===== src/rtl/mem_access_unit.sv =====
// Load/store initiator for a single-port, word-addressed 32-bit data memory.
// It converts byte addresses to word addresses, extends loads and does sub-word stores by read-modify-write.
module mem_access_unit #(
    parameter int unsigned MEM_WORDS = 1024
) (
    input  logic        clock,
    input  logic        reset_n,
    input  logic        req_valid,
    output logic        req_ready,
    input  logic        req_we,
    input  logic [2:0]  req_funct3,
    input  logic [31:0] req_addr,
    input  logic [31:0] req_wdata,
    output logic        resp_valid,
    output logic [31:0] resp_rdata,
    output logic        resp_err,
    output logic        mem_rw,
    output logic [31:0] mem_ain,
    output logic [31:0] mem_din,
    input  logic [31:0] mem_dout
);

    typedef enum logic [2:0] {
        IDLE,
        RD,
        DATA,
        WR,
        DONE
    } state_t;

    state_t      state_reg, state_next;

    logic        we_reg;
    logic [2:0]  funct3_reg;
    logic [31:0] addr_reg;
    logic [31:0] wword_reg;
    logic [31:0] resp_rdata_reg;
    logic        resp_err_reg;

    logic        accept;
    logic        width_ok;
    logic        align_ok;
    logic        range_ok;
    logic        req_bad;
    logic [31:0] word_addr;
    logic [7:0]  lane_byte;
    logic [15:0] lane_half;
    logic [31:0] load_data;
    logic [3:0]  lane_sel;
    logic [31:0] merged_word;

    assign accept    = req_valid && (state_reg == IDLE);
    assign word_addr = {2'b00, addr_reg[31:2]};
    assign range_ok  = ({2'b00, req_addr[31:2]} < MEM_WORDS);
    assign req_bad   = !(width_ok && align_ok && range_ok);

    // Unsigned widths (100/101) exist only for loads.
    always_comb begin
        width_ok = 1'b0;
        align_ok = 1'b0;
        case (req_funct3)
            3'b000: begin
                width_ok = 1'b1;
                align_ok = 1'b1;
            end
            3'b001: begin
                width_ok = 1'b1;
                align_ok = ~req_addr[0];
            end
            3'b010: begin
                width_ok = 1'b1;
                align_ok = (req_addr[1:0] == 2'b00);
            end
            3'b100: begin
                width_ok = ~req_we;
                align_ok = 1'b1;
            end
            3'b101: begin
                width_ok = ~req_we;
                align_ok = ~req_addr[0];
            end
            default: begin
                width_ok = 1'b0;
                align_ok = 1'b0;
            end
        endcase
    end

    assign lane_byte = mem_dout[{addr_reg[1:0], 3'b000} +: 8];
    assign lane_half = mem_dout[{addr_reg[1], 4'b0000} +: 16];

    always_comb begin
        load_data = mem_dout;
        case (funct3_reg)
            3'b000:  load_data = {{24{lane_byte[7]}}, lane_byte};
            3'b100:  load_data = {24'h000000, lane_byte};
            3'b001:  load_data = {{16{lane_half[15]}}, lane_half};
            3'b101:  load_data = {16'h0000, lane_half};
            default: load_data = mem_dout;
        endcase
    end

    // Store lane merge: funct3_reg[0] distinguishes SH from SB on the RMW path.
    genvar gi;
    generate
        for (gi = 0; gi < 4; gi++) begin : g_lane
            localparam logic [1:0] LANE = 2'(gi);
            assign lane_sel[gi] = funct3_reg[0] ? (addr_reg[1] == LANE[1])
                                                : (addr_reg[1:0] == LANE);
            assign merged_word[8*gi +: 8] =
                !lane_sel[gi]  ? mem_dout[8*gi +: 8] :
                funct3_reg[0]  ? wword_reg[8*(gi % 2) +: 8] :
                                 wword_reg[7:0];
        end
    endgenerate

    always_ff @(posedge clock or negedge reset_n) begin
        if (!reset_n) begin
            state_reg <= IDLE;
        end else begin
            state_reg <= state_next;
        end
    end

    // Memory-side outputs decode straight from the state so an asynchronous
    // reset drops mem_rw before the next edge and no write can commit.
    always_comb begin
        state_next = state_reg;
        req_ready  = 1'b0;
        resp_valid = 1'b0;
        mem_rw     = 1'b0;
        mem_ain    = 32'h0;
        mem_din    = 32'h0;
        case (state_reg)
            IDLE: begin
                req_ready = 1'b1;
                if (req_valid) begin
                    if (req_bad) begin
                        state_next = DONE;
                    end else if (req_we && (req_funct3 == 3'b010)) begin
                        state_next = WR;
                    end else begin
                        state_next = RD;
                    end
                end
            end
            RD: begin
                mem_ain    = word_addr;
                state_next = DATA;
            end
            DATA: begin
                mem_ain    = word_addr;
                state_next = we_reg ? WR : DONE;
            end
            WR: begin
                mem_rw     = 1'b1;
                mem_ain    = word_addr;
                mem_din    = wword_reg;
                state_next = DONE;
            end
            DONE: begin
                resp_valid = 1'b1;
                state_next = IDLE;
            end
            default: begin
                state_next = IDLE;
            end
        endcase
    end

    always_ff @(posedge clock or negedge reset_n) begin
        if (!reset_n) begin
            we_reg         <= 1'b0;
            funct3_reg     <= 3'b000;
            addr_reg       <= 32'h0;
            wword_reg      <= 32'h0;
            resp_rdata_reg <= 32'h0;
            resp_err_reg   <= 1'b0;
        end else begin
            if (accept) begin
                we_reg     <= req_we;
                funct3_reg <= req_funct3;
                addr_reg   <= req_addr;
                wword_reg  <= req_wdata;
            end
            if ((state_reg == DATA) && we_reg) begin
                wword_reg <= merged_word;
            end
            // Response fields change only on entry to DONE and hold afterwards.
            if ((state_next == DONE) && (state_reg != DONE)) begin
                resp_rdata_reg <= (state_reg == DATA) ? load_data : 32'h0;
                resp_err_reg   <= (state_reg == IDLE);
            end
        end
    end

    assign resp_rdata = resp_rdata_reg;
    assign resp_err   = resp_err_reg;

endmodule


===== config.mk =====
export PLATFORM = asap7
export DESIGN_NAME = mem_access_unit
export DESIGN_NICKNAME = d
export VERILOG_FILES = /design/src/rtl/mem_access_unit.sv
export SDC_FILE = /design/constraint.sdc
export NUM_CORES = 1
export LEC_CHECK = 0
export ABC_AREA = 0
export CAP_MARGIN = 10
export CELL_PAD_IN_SITES_DETAIL_PLACEMENT = 1
export CELL_PAD_IN_SITES_GLOBAL_PLACEMENT = 2
export CORE_UTILIZATION = 42
export CORNER = TC
export CTS_BUF_LIST = BUFx4_ASAP7_75t_R
export DETAILED_ROUTE_END_ITERATION = 6
export DONT_BUFFER_PORTS = 1
export GPL_TIMING_DRIVEN = 0
export HOLD_SLACK_MARGIN = 2.0
export MAX_ROUTING_LAYER = M5
export PLACE_DENSITY_LB_ADDON = 0.1
export SLEW_MARGIN = 20
export SYNTH_ARGS = -nofsm -noshare
export SYNTH_HDL_FRONTEND = slang
export SYNTH_SLANG_ARGS = --single-unit
export TNS_END_PERCENT = 30

===== constraint.sdc =====
# times in ps, capacitances in fF
create_clock -name clock -period 390 [get_ports clock]
set_input_delay 78 -clock clock [delete_from_list [all_inputs] [get_ports clock]]
set_output_delay 78 -clock clock [all_outputs]
set_load 2 [all_outputs]

===== asap7_excerpts/config.mk =====
# Some lines of asap7/config.mk
# A value set with ?= is a default, which the design's own settings replace.
export DONT_USE_CELLS          = *x1p*_ASAP7* *xp*_ASAP7*
export DONT_USE_CELLS          += SDF* ICG*
export IO_PLACER_H             ?= M4
export IO_PLACER_V             ?= M5
export MIN_ROUTING_LAYER       ?= M2
export MIN_CLK_ROUTING_LAYER   ?= M4
export MAX_ROUTING_LAYER       ?= M7

===== asap7_excerpts/tech.lef =====
# Some lines of asap7/lef/asap7_tech_1x_201209.lef
LAYER M1
  TYPE ROUTING ;
  DIRECTION VERTICAL ;
  PITCH 0.036 ;
  WIDTH 0.018 ;
END M1
LAYER M2
  TYPE ROUTING ;
  DIRECTION HORIZONTAL ;
  WIDTH 0.018 ;
  PITCH 0.045 0.036 ;
END M2
LAYER M3
  TYPE ROUTING ;
  DIRECTION VERTICAL ;
  PITCH 0.036 ;
  WIDTH 0.018 ;
END M3
LAYER M4
  TYPE ROUTING ;
  DIRECTION HORIZONTAL ;
  PITCH 0.048 ;
  WIDTH 0.024 ;
END M4
LAYER M5
  TYPE ROUTING ;
  DIRECTION VERTICAL ;
  PITCH 0.048 ;
  WIDTH 0.024 ;
END M5
LAYER M6
  TYPE ROUTING ;
  DIRECTION HORIZONTAL ;
  PITCH 0.064 ;
  WIDTH 0.032 ;
END M6
LAYER M7
  TYPE ROUTING ;
  DIRECTION VERTICAL ;
  PITCH 0.064 ;
  WIDTH 0.032 ;
  TYPE ROUTING ;
  DIRECTION VERTICAL ;
END M7
# Some lines of asap7/lef/asap7sc7p5t_28_R_1x_220121a.lef
SITE asap7sc7p5t
  CLASS CORE ;
  SIZE 0.054 BY 0.270 ;
END asap7sc7p5t

===== asap7_excerpts/setRC.tcl =====
# Some lines of asap7/setRC.tcl
# Resistance in kohm and capacitance in fF, per um of wire. Final timing uses extracted values instead.
set_layer_rc -layer M2 -resistance 4.62311E-02 -capacitance 1.84542E-01
set_layer_rc -layer M3 -resistance 3.63251E-02 -capacitance 1.53955E-01
set_layer_rc -layer M4 -resistance 2.03083E-02 -capacitance 1.89434E-01
set_layer_rc -layer M5 -resistance 1.93005E-02 -capacitance 1.71593E-01
set_layer_rc -layer M6 -resistance 1.18619E-02 -capacitance 1.76146E-01
set_layer_rc -layer M7 -resistance 1.25311E-02 -capacitance 1.47030E-01
set_wire_rc -signal -resistance 3.23151E-02 -capacitance 1.73323E-01
set_wire_rc -clock -resistance 5.13971E-02 -capacitance 1.44549E-01

===== asap7_excerpts/cells.lib =====
/* An excerpt, not the whole library; the values are those that the flow read. It holds, for a
   selection of cell families, the type with the most total area after synthesis of the first run.
   Some cells of the worst setup path after synthesis of the first run are included. Delay tables
   are given for some arcs of that path. The other tables are samples, cut to their first index
   points. All files have the units and conditions of the first. Other cells, attributes and tables
   are omitted. */
/* asap7/lib/NLDM/asap7sc7p5t_AO_RVT_TT_nldm_211120.lib.gz */
library (asap7sc7p5t_AO_RVT_TT_nldm_211120) {
  delay_model : table_lookup;
  capacitive_load_unit (1,ff);
  leakage_power_unit : "1pW";
  time_unit : "1ps";
  voltage_unit : "1V";
  nom_temperature : 25;
  nom_voltage : 0.7;
  operating_conditions (PVT_0P7V_25C) {
    process : 1;
    temperature : 25;
    voltage : 0.7;
  }
  cell (AO21x1_ASAP7_75t_R) {
    area : 0.08748;
    leakage_power () {
      value : 121.333;
    }
    pin (Y) {
      direction : output;
      function : "(A1 * A2) + (B)";
      max_capacitance : 46.08;
    }
    pin (A1) {
      direction : input;
      capacitance : 0.556025;
      rise_capacitance : 0.556025;
      fall_capacitance : 0.547479;
    }
    pin (A2) {
      direction : input;
      capacitance : 0.57002;
      rise_capacitance : 0.57002;
      fall_capacitance : 0.56961;
    }
    pin (B) {
      direction : input;
      capacitance : 0.570737;
      rise_capacitance : 0.56451;
      fall_capacitance : 0.570737;
    }
  }
}
/* asap7/lib/NLDM/asap7sc7p5t_INVBUF_RVT_TT_nldm_220122.lib.gz */
library (asap7sc7p5t_INVBUF_RVT_TT_nldm_211120) {
  cell (BUFx2_ASAP7_75t_R) {
    area : 0.0729;
    leakage_power () {
      value : 136.426;
    }
    pin (Y) {
      direction : output;
      function : "A";
      max_capacitance : 92.16;
    }
    pin (A) {
      direction : input;
      capacitance : 0.534279;
      rise_capacitance : 0.534279;
      fall_capacitance : 0.53423;
    }
  }
}
/* asap7/lib/NLDM/asap7sc7p5t_SEQ_RVT_TT_nldm_220123.lib */
library (asap7sc7p5t_SEQ_RVT_TT_nldm_220123) {
  lu_table_template (delay_template_7x7) {
    variable_1 : input_net_transition;
    variable_2 : total_output_net_capacitance;
  }
  power_lut_template (passive_power_template_7x1) {
    variable_1 : input_transition_time;
  }
  cell (DFFASRHQNx1_ASAP7_75t_R) {
    area : 0.37908;
    leakage_power () {
      value : 288.555;
    }
    pin (QN) {
      direction : output;
      function : "IQN";
      max_capacitance : 46.08;
      timing () {
        related_pin : "CLK";
        timing_sense : non_unate;
        timing_type : rising_edge;
        cell_rise (delay_template_7x7) {
          index_1 ("5, 10, 20, 40, 80, 160, 320");
          index_2 ("0.72, 1.44, 2.88, 5.76, 11.52, 23.04, 46.08");
          values ( \
            "51.286, 56.4726, 65.0016, 79.1087, 103.387, 149.391, 240.437", \
            "53.0107, 58.1956, 66.7304, 80.8384, 105.117, 151.12, 242.151", \
            "56.3661, 61.5683, 70.0939, 84.197, 108.496, 154.343, 245.679", \
            "61.9452, 67.1315, 75.668, 89.7751, 114.05, 160.054, 251.087", \
            "69.8395, 75.034, 83.5705, 97.6775, 121.97, 167.944, 259.157", \
            "80.5917, 85.7686, 94.3048, 108.414, 132.658, 178.637, 269.669", \
            "94.6007, 99.7828, 108.309, 122.414, 146.703, 192.672, 283.54" \
          );
        }
      }
    }
    pin (CLK) {
      direction : input;
      capacitance : 0.462899;
      rise_capacitance : 0.462899;
      fall_capacitance : 0.461096;
      internal_power () {
        when : "(!D * !RESETN * !SETN * !QN)";
        rise_power (passive_power_template_7x1) {
          index_1 ("5, 10");
          values ( \
            "0.267014, 0.264108" \
          );
        }
      }
    }
    pin (D) {
      direction : input;
      capacitance : 0.561679;
      rise_capacitance : 0.561679;
      fall_capacitance : 0.558755;
    }
    pin (RESETN) {
      direction : input;
      capacitance : 0.73979;
      rise_capacitance : 0.73979;
      fall_capacitance : 0.737324;
    }
    pin (SETN) {
      direction : input;
      capacitance : 1.07945;
      rise_capacitance : 1.07724;
      fall_capacitance : 1.07945;
    }
    ff (IQN,IQNN) {
      clear : "!SETN";
      clocked_on : "CLK";
      next_state : "!D";
      preset : "!RESETN";
    }
  }
}
/* asap7/lib/NLDM/asap7sc7p5t_SIMPLE_RVT_TT_nldm_211120.lib.gz */
library (asap7sc7p5t_SIMPLE_RVT_TT_nldm_211120) {
  lu_table_template (delay_template_7x7_x1) {
    variable_1 : input_net_transition;
    variable_2 : total_output_net_capacitance;
  }
  power_lut_template (power_template_7x7_x1) {
    variable_1 : input_transition_time;
    variable_2 : total_output_net_capacitance;
  }
  cell (NOR2x1_ASAP7_75t_R) {
    area : 0.08748;
    leakage_power () {
      value : 82.0628;
    }
    pin (Y) {
      direction : output;
      function : "(!A * !B)";
      max_capacitance : 46.08;
      timing () {
        related_pin : "B";
        timing_sense : negative_unate;
        timing_type : combinational;
        cell_rise (delay_template_7x7_x1) {
          index_1 ("5, 10, 20, 40, 80, 160, 320");
          index_2 ("0.72, 1.44, 2.88, 5.76, 11.52, 23.04, 46.08");
          values ( \
            "8.21993, 11.1629, 16.8677, 28.0452, 50.4656, 95.2178, 184.709", \
            "9.71345, 12.7294, 18.3724, 29.6078, 52.0548, 96.8005, 186.4", \
            "12.2779, 15.8252, 21.623, 32.8967, 55.2697, 99.886, 189.438", \
            "15.6756, 20.4139, 27.8606, 39.4473, 61.8779, 106.531, 195.971", \
            "19.9003, 26.358, 36.3008, 51.8688, 75.5422, 120.47, 208.914", \
            "25.2662, 33.8815, 47.4124, 68.0857, 99.8104, 147.629, 237.408", \
            "31.9081, 43.0836, 61.2083, 89.1961, 132.093, 195.567, 292.277" \
          );
        }
      }
      internal_power () {
        related_pin : "B";
        rise_power (power_template_7x7_x1) {
          index_1 ("5, 10");
          index_2 ("0.72, 1.44, 2.88");
          values ( \
            "0.228081, 0.232551, 0.235763", \
            "0.22085, 0.227728, 0.229636" \
          );
        }
      }
    }
    pin (A) {
      direction : input;
      capacitance : 1.00136;
      rise_capacitance : 0.963743;
      fall_capacitance : 1.00136;
    }
    pin (B) {
      direction : input;
      capacitance : 1.01718;
      rise_capacitance : 1.01718;
      fall_capacitance : 1.01471;
    }
  }
  cell (OR3x1_ASAP7_75t_R) {
    area : 0.08748;
    pin (Y) {
      direction : output;
      function : "(A) + (B) + (C)";
      max_capacitance : 46.08;
      timing () {
        related_pin : "A";
        timing_sense : positive_unate;
        timing_type : combinational;
        cell_fall (delay_template_7x7_x1) {
          index_1 ("5, 10, 20, 40, 80, 160, 320");
          index_2 ("0.72, 1.44, 2.88, 5.76, 11.52, 23.04, 46.08");
          values ( \
            "25.7458, 29.3404, 35.2803, 45.5561, 64.7056, 102.143, 176.808", \
            "26.7856, 30.3813, 36.3023, 46.604, 65.7187, 103.179, 177.828", \
            "29.6559, 33.2429, 39.1567, 49.4658, 68.614, 106.062, 180.722", \
            "35.1281, 38.7962, 44.7739, 55.0552, 74.2353, 111.694, 186.353", \
            "43.2963, 47.0516, 53.1983, 63.8639, 83.2008, 120.714, 195.362", \
            "55.0486, 59.0514, 65.3853, 75.8466, 95.5756, 133.269, 208.129", \
            "72.1277, 76.5694, 83.3569, 94.335, 113.851, 151.605, 226.904" \
          );
        }
      }
    }
    pin (A) {
      direction : input;
      capacitance : 0.591509;
      rise_capacitance : 0.591509;
      fall_capacitance : 0.589412;
    }
    pin (B) {
      direction : input;
      capacitance : 0.553062;
      rise_capacitance : 0.541743;
      fall_capacitance : 0.553062;
    }
    pin (C) {
      direction : input;
      capacitance : 0.553348;
      rise_capacitance : 0.540973;
      fall_capacitance : 0.553348;
    }
  }
}

After elaboration in Yosys (flattened, before gate mapping) --
Index checks and enable logic that the tools add are counted. W data, S select, Z words.
Word-level totals: word-level logic and storage cells 74, input bits 103, flip-flop bits (word level) 104, output and inout port bits 100
Cells by class: eq/ne operators 17, shift-type cells 2, bitwise gates (word level) 3, muxes and demuxes 25, reduce and logical (&&, ||, !) cells 18, order comparisons 1
Operators by type and width (count):
- $mux W32 | 4
- $pmux W32 S4 | 1
- $mux W8 | 5
- $shiftx A32 B6 Y16 | 1
- $shiftx A32 B6 Y8 | 1
- $lt A30 B11 Y1 const B | 1
- $mux W30 | 1
- $eq A3 B3 Y1 const B | 6
- $pmux W3 S4 | 1
- $eq A3 B1 Y1 const B | 3
- $eq A3 B2 Y1 const B | 3
- $logic_not A3 Y1 | 3
- $mux W3 | 3
- $mux W1 | 7
- $logic_and A1 B1 Y1 | 6
- $reduce_or A2 Y1 | 3
- $reduce_or A3 Y1 | 2
- $eq A2 B2 Y1 const B | 2
- $logic_not A2 Y1 | 2
- $ne A3 B3 Y1 const B | 1
- $not A1 Y1 | 3
- $pmux W1 S3 | 1
- $eq A2 B1 Y1 const B | 1
- $mux W2 | 1
- other kinds (4) | 4

Depth between registers and ports, before layout --
Gate-level depths: netlist of the first run.
depth in word-level cells 10, gate-level depth with buffers 9, depth with buffers taken out 5

Worst setup path after synthesis of the first run --
Ideal clock, no wire load.
path kind reg2out, start reg state_reg[2], end out mem_din[0], stages on the path, launching flop included 6, required time 312.0 ps, arrival 210.7 ps, path buffers 2, setup slack 101.3 ps, cell sequence DFFASRHQNx1 -> INVx1 -> OR3x1 -> BUFx2 -> BUFx2 -> NOR2x1
Between the ends: cells in the longest elaborated chain, start to end 2
RTL lines:
- start, declared | RTL line 31 | state_t state_reg, state_next;
- start signal, assigned | RTL line 121 | state_reg <= state_next;
- $eq A3 B2 Y1 | RTL line 134 | case (state_reg)
- $mux W32 | RTL line 134
- end, declared | RTL line 19 | output logic [31:0] mem_din,
Every way passes these cells.

Final worst setup path of the first run --
start reg state_reg[1], end out mem_din[6]
The elaborated chain is that of the path after synthesis.

The excerpt's cells in the synthesized netlist of the first run --
Cells by type:
- DFFASRHQNx1 | count 104, area of all instances 39.424 um2
- NOR2x1 | count 133, area of all instances 11.635 um2
- AO21x1 | count 95, area of all instances 8.311 um2
- BUFx2 | count 40, area of all instances 2.916 um2
- OR3x1 | count 2, area of all instances 0.175 um2
- types not in the excerpt (26) | count 251, area of all instances 26.448 um2
- all cells | count 625, area of all instances 88.909 um2

Slew, load and delay along the worst setup path after synthesis of the first run --
Ideal clock, no wire load.
Launch: path kind reg2out, clock arrival at the launching flip-flop 0.0 ps
Arcs:
- DFFASRHQNx1 | arc CLK to QN, transitions rise to rise, input slew 0.0 ps, fanout 6, load capacitance 3.79 fF, cell delay 67.7 ps
- INVx1 | arc A to Y, transitions rise to fall, input slew 46.9 ps, fanout 4, load capacitance 2.34 fF, cell delay 23.4 ps
- OR3x1 | arc A to Y, transitions fall to fall, input slew 26.2 ps, fanout 1, load capacitance 0.53 fF, cell delay 30.4 ps
- BUFx2 | arc A to Y, transitions fall to fall, input slew 11.3 ps, fanout 6, load capacitance 4.65 fF, cell delay 26.9 ps
- BUFx2 | arc A to Y, transitions fall to fall, input slew 20.0 ps, fanout 10, load capacitance 10.15 fF, cell delay 39.5 ps
- NOR2x1 | arc B to Y, transitions fall to rise, input slew 38.0 ps, fanout 1, load capacitance 2.00 fF, cell delay 22.8 ps
End of the path: arrival 210.7 ps, required time 312.0 ps, setup slack 101.3 ps

==> flow_metrics.env, run 1 <==
export IMPL_io_buffer_count=0
export IMPL_pwr_density_cell_mw_per_mm2=6645
export IMPL_synth_most_common_cell="NOR2x1"
export IMPL_p_clk_share_pct=24.1
export IMPL_relSlewSlack_pct=42.29
export IMPL_grt_usage_pct=14.40
export IMPL_fp_coreArea_um2=207.1
export IMPL_m2Wirelength_um=920
export IMPL_p_int_w=0.0004105
export IMPL_p_comb_share_pct=31.8
export IMPL_drtPass1Iterations=4
export IMPL_synthCells=625
export IMPL_cts_buffer_depth=2
export IMPL_hp_class="input port to flop"
export IMPL_h_tree_depth=3
export IMPL_die_h_um=16.55
export IMPL_synthArstFlopShare_pct=100.0
export IMPL_wire_per_inst_um=2.985
export IMPL_reg2reg_from="addr_reg[0]"
export IMPL_synth_main_ff_cell="DFFASRHQNx1"
export IMPL_grt_max_degree=105
export IMPL_cp_max_fo=10
export IMPL_critical_path_class="flop to primary output"
export IMPL_status="finished, final reports clean"
export IMPL_routed_wl_m3_um=1085
export IMPL_swShare_pct=37.22
export IMPL_die_area_um2=273.9
export IMPL_cp_data_arrival_time_ps=293
export IMPL_reg2reg_depth=7
export IMPL_initial_utilization_pct=42.93
export IMPL_top_layer="M5"
export IMPL_postPlaceCellArea_um2=96.55
export IMPL_antennaDiodeCount=0
export IMPL_pwr_share_seq_pct=44.1
export IMPL_netlist_area_leader_share_pct=44.34
export IMPL_yosysSeqAreaShare_pct=44.34
export IMPL_dp_hpwl_um=1999
export IMPL_synth_largest_area_cell="DFFASRHQNx1"
export IMPL_wl_m4_um=343
export IMPL_design_area_um2=98.42
export IMPL_hold_depth=1
export IMPL_drive_above_1_share_pct=23.63
export IMPL_worstMarginPinSlew_ps=184.7
export IMPL_setup_tns_final_ps=0
export IMPL_fin_nets=848
export IMPL_ir_worst_vdd_mv=2.519
export IMPL_cts_tree="built"
export IMPL_avgSynthCellArea_um2=0.1423
export IMPL_final_antenna_net_count=0
export IMPL_grt_pass1_vias=6319
export IMPL_ys_types=31
export IMPL_setup_viol=0
export IMPL_initialDrtViolationCount=176
export IMPL_synthesis_area_um2=88.91
export IMPL_critical_path_startpoint_type="flop"
export IMPL_via_per_inst=7.882
export IMPL_synthTopCellsByCount="NOR2x1, DFFASRHQNx1, AO21x1, INVx1, BUFx2"
export IMPL_clk_latency_ps=71
export IMPL_grt_overflow=0
export IMPL_worst_setup_path_end_kind="primary output"
export IMPL_clock_sinks=104
export IMPL_rows=53
export IMPL_fin_crit_sh_pct=95.11
export IMPL_crit_start="state_reg[1]"
export IMPL_place_congestion=0.6442
export IMPL_hold_viol=0
export IMPL_drt_total_wl_um=2552
export IMPL_critPathRequiredTime_ps=312
export IMPL_leakage_nw=61.91
export IMPL_cap_violations=0
export IMPL_cts_buffers_inserted=9
export IMPL_grt_pass1_wl_um=3785
export IMPL_syn_to_final_growth_pct=10.69
export IMPL_yosysWarnings=1
export IMPL_rsz0062_at_grt="false"
export IMPL_ctsRootBufferMaster="BUFx4"
export IMPL_min_from="req_addr[12]"
export IMPL_ys_seq_elements=104
export IMPL_dieWidth_um=16.55
export IMPL_fillCellCount=1365
export IMPL_fin_crit_ps=370.9
export IMPL_fin_worst_skew_ps=7.616
export IMPL_clk_pin_slew_worst_paths_ps=34
export IMPL_synthTopCellsByArea="DFFASRHQNx1, NOR2x1, AO21x1"
export IMPL_p_sw_w=0.0002434
export IMPL_pin_count=203
export IMPL_vias=6739
export IMPL_route_detailed_drc=0
export IMPL_slew_viol_final=0
export IMPL_clock_fmax_ghz=2.696
[layout by cell type, fill, tap and decap left out, drive strengths merged]
cell type	n
NOR2	133
TIELO	2
AOI221	1
OR3	2
OA21	16
AO32	34
AO222	38
AO21	96
AND4	4
OR4	6
AND2	30
INV	59
AND3	12
OAI22	1
TIEHI	104
DFFASRHQN	104
OAI21	1
NAND2	15
AO221	17
BUF	71
OR2	3
[final timing paths]
kind                                        to  slack (ps)
worst max-delay path                mem_din[6]          19
worst min-delay path              addr_reg[12]           6
worst max register to register  resp_rdata[31]          81
worst min register to register    addr_reg[23]          71
max in group asynchronous       resp_rdata[13]         312
min in group asynchronous         addr_reg[17]          11
[through the flow]
| stage | utilization [%] | cells | power [W] | hold WS [ps] | worst slack, ps |
|---|---|---|---|---|---|
| 2_1_floorplan | - | 729 | 0.0004692 | 56.84 | 101.3 |
| 3_3_place_gp | 46.62 | 835 | 0.0004924 | 58.78 | 79.50 |
| 3_5_place_dp | 46.62 | 835 | 0.0004943 | 58.36 | 78.14 |
| 4_1_cts | 47.42 | 852 | 0.0006556 | 6.214 | 17.57 |
| 5_1_grt | 47.52 | 855 | 0.0006772 | 2.017 | 5.051 |
| 6_report | 47.52 | 855 | 0.0006540 | 5.750 | 19.07 |
[cell families (layout without fill, tap and decap cells)]
group | Yosys count | after routing | synth area share [%]
other | 2 | 106 | 0.09839
DFF | 104 | 104 | 44.34
and+or+nand+nor | 205 | 205 | 20.58
buffers and inverters | 110 | 130 | 8.331
AOI/OAI and AO/OA | 204 | 204 | 26.65
[timing repair]
item,CTS,global route
endpoints found under the hold margin,104,3
setup buffers,1,0
hold buffers,1,3
setup endpoints to repair,6,0
[layer usage]
layer / global-route usage, % / up-vias
M1: - / 2356
M2: 25.15 / 3669
M3: 19.32 / 555
M4: 5.219 / 159
M5: 5.418 / 0
M6: - / 0
M7: - / -
[worst max-delay path: stages, from the launching register on]
cell and delay, ps:
DFFASRHQNx1 84, OR3x1 36, BUFx2 29, BUFx2 43, NOR2x1 30
[power groups by stage]
stage / Clock (W) / Combinational (W) / Sequential (W)
2_1_floorplan: 0 / 0.000177 / 0.000292
3_3_place_gp: 0 / 0.000197 / 0.000295
3_5_place_dp: 0 / 0.000198 / 0.000296
4_1_cts: 0.000160 / 0.000207 / 0.000289
5_1_grt: 0.000169 / 0.000218 / 0.000290
6_report: 0.000157 / 0.000208 / 0.000288
[area by class of cell]
cell class                      count  area (µm²)  share of cell area, %
Buffer                             57       5.074                  5.156
Sequential cell                   104       39.42                  40.06
Timing Repair Buffer                5      0.4811                 0.4889
Inverter                           53       2.333                  2.370
Clock buffer                        9      0.9185                 0.9333
Tie cell                          106       4.636                  4.711
Clock inverter                      6      0.4666                 0.4741
Multi-Input combinational cell    409       41.99                  42.67
Tap cell                          106       3.091                  3.141
Power figures use the tool's default switching activity.
==> inputs of run 2 (changes only) <==
BUFFER_PORTS_ARGS = -buffer_cell BUFx2_ASAP7_75t_R   (was not set)
CORE_UTILIZATION = 35   (was 42)
DONT_BUFFER_PORTS = not set   (was 1)
SLEW_MARGIN = 10   (was 20)
==> run 2 against run 1 <==
Total power up 5.4%. Die area grew 17%. Clock skew is 3.5 ps lower. Critical endpoint is now mem_din[8].
==> flow_metrics.env, run 2 (synthesized netlist as in run 1, its figures left out) <==
export IMPL_status="finished, final reports clean"
export IMPL_grt_max_degree=41
export IMPL_leakage_nw=83.25
export IMPL_p_clk_share_pct=24.0
export IMPL_clock_sinks=104
export IMPL_ctsRootBufferMaster="BUFx4"
export IMPL_final_common_cell="BUFx2"
export IMPL_routed_wl_m3_um=1266
export IMPL_ir_worst_vdd_mv=1.731
export IMPL_swShare_pct=37.53
export IMPL_io_buffer_count=200
export IMPL_place_congestion=0.6460
export IMPL_final_antenna_net_count=0
export IMPL_cts_tree="built"
export IMPL_initial_utilization_pct=35.76
export IMPL_h_tree_depth=3
export IMPL_cp_max_fo=10
export IMPL_fin_worst_skew_ps=4.145
export IMPL_hold_viol=0
export IMPL_antennaDiodeCount=0
export IMPL_rsz0062_at_grt="false"
export IMPL_p_sw_w=0.0002588
export IMPL_grt_pass1_wl_um=4176
export IMPL_holdWs_ps=16.15
export IMPL_fin_crit_ps=374.9
export IMPL_crit_start="state_reg[0]"
export IMPL_die_h_um=17.94
export IMPL_cp_data_arrival_time_ps=297
export IMPL_totalPowerFinal_w=0.0006895
export IMPL_via_per_inst=7.065
export IMPL_hp_class="input port to async pin"
export IMPL_initialDrtViolationCount=200
export IMPL_drt_total_wl_um=2760
export IMPL_placed_cells=1047
export IMPL_p_int_w=0.0004306
export IMPL_cts_buffer_depth=2
export IMPL_dieWidth_um=17.94
export IMPL_reg2reg_from="addr_reg[0]"
export IMPL_fp_coreArea_um2=248.6
export IMPL_layout_common_cells="BUFx2, NOR2x1, DFFASRHQNx1, TIEHIx1, AO21x1"
export IMPL_cap_violations=0
export IMPL_pwr_share_seq_pct=41.8
export IMPL_clk_latency_ps=67
export IMPL_critical_path_startpoint_type="flop"
export IMPL_grt_usage_pct=13.43
export IMPL_setup_viol=0
export IMPL_wl_m4_um=226
export IMPL_syn_to_final_growth_pct=28.62
export IMPL_wire_per_inst_um=2.592
export IMPL_cts_buffers_inserted=9
export IMPL_m2Wirelength_um=1112
export IMPL_slew_viol_final=0
export IMPL_p_comb_share_pct=34.2
export IMPL_pin_count=203
export IMPL_m4_usage_pct=2.426
export IMPL_clock_fmax_ghz=2.667
export IMPL_worst_setup_path_end_kind="primary output"
export IMPL_vias=7524
export IMPL_fin_nets=1047
export IMPL_grt_overflow=0
export IMPL_fillCellCount=1709
export IMPL_instances_no_fill=1065
export IMPL_r2r_setup_slack_ps=80
export IMPL_die_area_um2=321.8
export IMPL_gr_max_usage_layer="M2"
export IMPL_grt_pass1_vias=7404
export IMPL_grtUsagem2_pct=24.76
export IMPL_critical_path_class="flop to primary output"
export IMPL_setup_tns_final_ps=0
export IMPL_critPathRequiredTime_ps=312
export IMPL_use_m3_pct=19.66
export IMPL_route_detailed_drc=0
export IMPL_dp_hpwl_um=2241
export IMPL_relSlewSlack_pct=66.88
export IMPL_reg2reg_depth=7
export IMPL_pwr_density_cell_mw_per_mm2=6030
export IMPL_rows=58
export IMPL_postPlaceCellArea_um2=112.2
export IMPL_worstMarginPinSlew_ps=106.0
export IMPL_postCtsHoldBufs=0
export IMPL_clk_pin_slew_worst_paths_ps=32
export IMPL_drive_above_1_share_pct=39.73
export IMPL_drtPass1Iterations=4
export IMPL_fin_crit_sh_pct=96.12
export IMPL_design_area_um2=114.4
-- run 2: cell types whose count changed in the layout (fill, tap and decap cells not counted), moves of 2 or more --
cell and change:
BUFx2 +193, BUFx3 +5, CKINVDCx5p33 +2, INVx5 -2
-- run 2: worst max-delay path, cell delays in order, from the launching register on --
cell,delay (ps)
DFFASRHQNx1,64
BUFx4f,28
OR3x1,30
BUFx2,29
BUFx3,36
NOR2x1,17
BUFx2,24
-- run 2: stage by stage --
step | setup slack, ps | util, %
after floorplan | 101.3 | -
after global placement | 64.07 | 44.82
after detailed placement | 60.70 | 45.13
after CTS | 1.350 | 45.94
after global routing | 0.2970 | 45.99
final | 15.12 | 45.99
-- run 2: cell type report --
class / instances / area, µm² / area share [%]
Multi-Input combinational cell: 409 / 41.99 / 36.72
Sequential cell: 104 / 39.42 / 34.48
Timing Repair Buffer: 204 / 15.53 / 13.58
Buffer: 57 / 5.118 / 4.475
Tie cell: 106 / 4.636 / 4.055
Tap cell: 116 / 3.383 / 2.958
Inverter: 53 / 2.333 / 2.040
Clock buffer: 10 / 1.021 / 0.8925
Clock inverter: 6 / 0.9185 / 0.8033
-- run 2: power by group through the flow --
| stage | registers [W] | clock network [W] | logic [W] |
|---|---|---|---|
| floorplan | 0.000292 | 0 | 0.000177 |
| detailed placement | 0.000297 | 0 | 0.000234 |
| global placement | 0.000296 | 0 | 0.000229 |
| global route | 0.000291 | 0.000178 | 0.000248 |
| finish | 0.000288 | 0.000165 | 0.000236 |
| CTS | 0.000289 | 0.000169 | 0.000236 |
-- run 2: path summary, 6_finish.rpt --
check                                      end
worst max register to register  resp_rdata[15]
max in group asynchronous         addr_reg[24]
worst max-delay path                mem_din[8]
min in group clock                 addr_reg[2]
worst min register to register        resp_err
worst min-delay path             resp_rdata[3]
-- run 2: what timing repair did --
action,4_1_cts,5_1_grt
setup buffers,1,1
endpoints found under the setup margin,30,30
gates resized for setup,0,3
-- run 2: routing by layer --
layer / part of all wire (%) / up-vias
M7: 0 / -
M6: 0 / 0
M5: 5.6 / 0
M4: 8.2 / 134
M3: 46 / 484
M2: 40 / 4151
M1: - / 2755
==> inputs of run 3 (changes only) <==
CORE_MARGIN = 1.5   (was not set)
==> run 3 against run 2 <==
Sequential share of layout area is 0.16 points higher. Maximum frequency shrank 1.2%. Clock-buffer cell count decreased by 1. Non-clock buffer count down 1. Global-route usage shrank 1.1 points. Final cell count down 0.19%. Setup slack worse by 4.5 ps. Via count up 1.8%. Critical endpoint unchanged.
==> flow_metrics.env, run 3 (synthesized netlist as in run 1, its figures left out) <==
export IMPL_status="finished, final reports clean"
export IMPL_cp_max_fo=10
export IMPL_cpMaxStageDelayCell="DFFASRHQNx1"
export IMPL_worstMarginPinSlew_ps=107.6
export IMPL_placed_cells=1047
export IMPL_fin_crit_ps=379.3
export IMPL_relSlewSlack_pct=66.38
export IMPL_p_comb_share_pct=34.6
export IMPL_crit_chain="BUFx4f -> OR3x1 -> BUFx2 -> BUFx3 -> NOR2x1 -> BUFx2"
export IMPL_critPathMaxStageDelay_ps=64
export IMPL_drt_total_wl_um=2882
export IMPL_instances_no_fill=1063
export IMPL_critPathRequiredTime_ps=312
export IMPL_initialDrtViolationCount=225
export IMPL_vias=7662
export IMPL_p_int_w=0.0004260
export IMPL_cts_buffer_depth=2
export IMPL_cap_violations=0
export IMPL_drtPass1Iterations=4
export IMPL_hold_viol=0
export IMPL_fin_util_pct=45.78
export IMPL_rsz0062_at_grt="true"
export IMPL_hp_class="input port to async pin"
export IMPL_final_antenna_net_count=0
export IMPL_multi_input_comb_area_um2=41.99
export IMPL_grt_max_degree=40
export IMPL_pin_count=203
export IMPL_cts_tree="built"
export IMPL_crit_top_cell="BUFx2"
export IMPL_critical_path_class="flop to primary output"
export IMPL_critical_path_startpoint_type="flop"
export IMPL_wire_per_inst_um=2.711
export IMPL_initial_utilization_pct=35.76
export IMPL_crit_start="state_reg[0]"
export IMPL_cp_data_arrival_time_ps=301
export IMPL_ctsRootBufferMaster="BUFx4"
export IMPL_layout_common_cells="BUFx2, NOR2x1, DFFASRHQNx1, TIEHIx1, AO21x1"
export IMPL_fp_coreArea_um2=248.6
export IMPL_p_sw_w=0.0002568
export IMPL_seq_area_um2=39.42
export IMPL_reg2reg_depth=7
export IMPL_syn_to_final_growth_pct=28.03
export IMPL_grt_overflow=0
export IMPL_clk_latency_ps=68
export IMPL_leakage_nw=83.08
export IMPL_fillCellCount=1716
export IMPL_pwr_share_seq_pct=42.3
export IMPL_place_congestion=0.6400
export IMPL_postCtsHoldBufs=0
export IMPL_route_detailed_drc=0
export IMPL_swShare_pct=37.61
export IMPL_clk_pin_slew_worst_paths_ps=32
export IMPL_p_clk_share_pct=23.1
export IMPL_fin_crit_sh_pct=97.27
export IMPL_dieWidth_um=18.94
export IMPL_clock_fmax_ghz=2.636
export IMPL_reg2reg_from="addr_reg[0]"
export IMPL_clock_sinks=104
export IMPL_die_h_um=18.94
export IMPL_crit_family="buffers and inverters"
export IMPL_io_buffer_count=200
export IMPL_die_area_um2=358.6
export IMPL_rows=58
export IMPL_final_common_cell="BUFx2"
export IMPL_dp_hpwl_um=2353
export IMPL_worst_path_buf_inv=4
export IMPL_fin_worst_skew_ps=5.279
export IMPL_antennaDiodeCount=0
export IMPL_ir_worst_vdd_mv=1.743
export IMPL_grt_pass1_wl_um=4284
export IMPL_via_per_inst=7.208
export IMPL_fin_nets=1046
export IMPL_path_depth=6
export IMPL_slew_viol_final=0
export IMPL_h_tree_depth=3
export IMPL_grt_pass1_vias=7245
export IMPL_grt_usage_pct=12.30
export IMPL_worst_setup_path_end_kind="primary output"
export IMPL_pwr_density_cell_mw_per_mm2=6000
export IMPL_drive_above_1_share_pct=39.60
export IMPL_cts_buffers_inserted=9
export IMPL_setup_viol=0
[run 3: layout make-up]
cell class | instances | area share, %
timing repair buffer | 203 | 13.67
clock inverter | 6 | 0.4099
clock buffer | 9 | 0.8070
tap | 116 | 2.972
multi-input combinational | 409 | 36.89
sequential | 104 | 34.64
tie | 106 | 4.073
buffer | 57 | 4.496
inverter | 53 | 2.049
[run 3: what timing repair did]
item | in CTS | in global routing
endpoints found under the setup margin | 30 | 17
setup buffers | 1 | 0
pin swaps | 0 | 0
gates resized for setup | 2 | 1
cloned | 0 | 0
[run 3: metrics by stage]
step                      hold slack (ps)  worst slack [ps]   power, W  TNS (ps)  area [µm²]
final                               11.48             10.65  0.0006829         0       113.8
after global routing                10.54            -3.789  0.0007077    -13.48       113.8
after CTS                           12.99             4.042  0.0006855         0       113.8
after detailed placement            72.54             60.16  0.0005306         0       112.3
after global placement              71.82             63.74  0.0005255         0       111.4
after floorplan                     56.84             101.3  0.0004692         0       93.46
[run 3: path summary, 6_finish.rpt]
check	slack [ps]	end
min reg2reg	71	resp_rdata[17]
max reg2reg	82	resp_rdata[15]
max in group asynchronous	277	resp_rdata[6]
min in group clock	24	addr_reg[7]
max	11	mem_din[8]
min	11	addr_reg[17]
[run 3: layer usage]
metal / track usage [%] / wire length (µm)
M2: 22.03 / 1133
M3: 17.49 / 1293
M4: 2.410 / 247
M5: 4.696 / 207
M6: - / 0
M7: - / 0
[run 3: worst register-to-register path: cells and delay by family, from the launching register on]
family / cells / stage delay [ps]
AOI/OAI and AO/OA: 3 / 93
DFF: 1 / 78
buffers and inverters: 3 / 72
and+or+nand+nor: 1 / 49
[run 3: power groups by stage]
stage	logic (W)	clock network [W]	registers, W
3_3_place_gp	0.000229	0	0.000296
4_1_cts	0.000236	0.000160	0.000289
2_1_floorplan	0.000177	0	0.000292
6_report	0.000237	0.000158	0.000289
5_1_grt	0.000248	0.000169	0.000291
3_5_place_dp	0.000234	0	0.000297
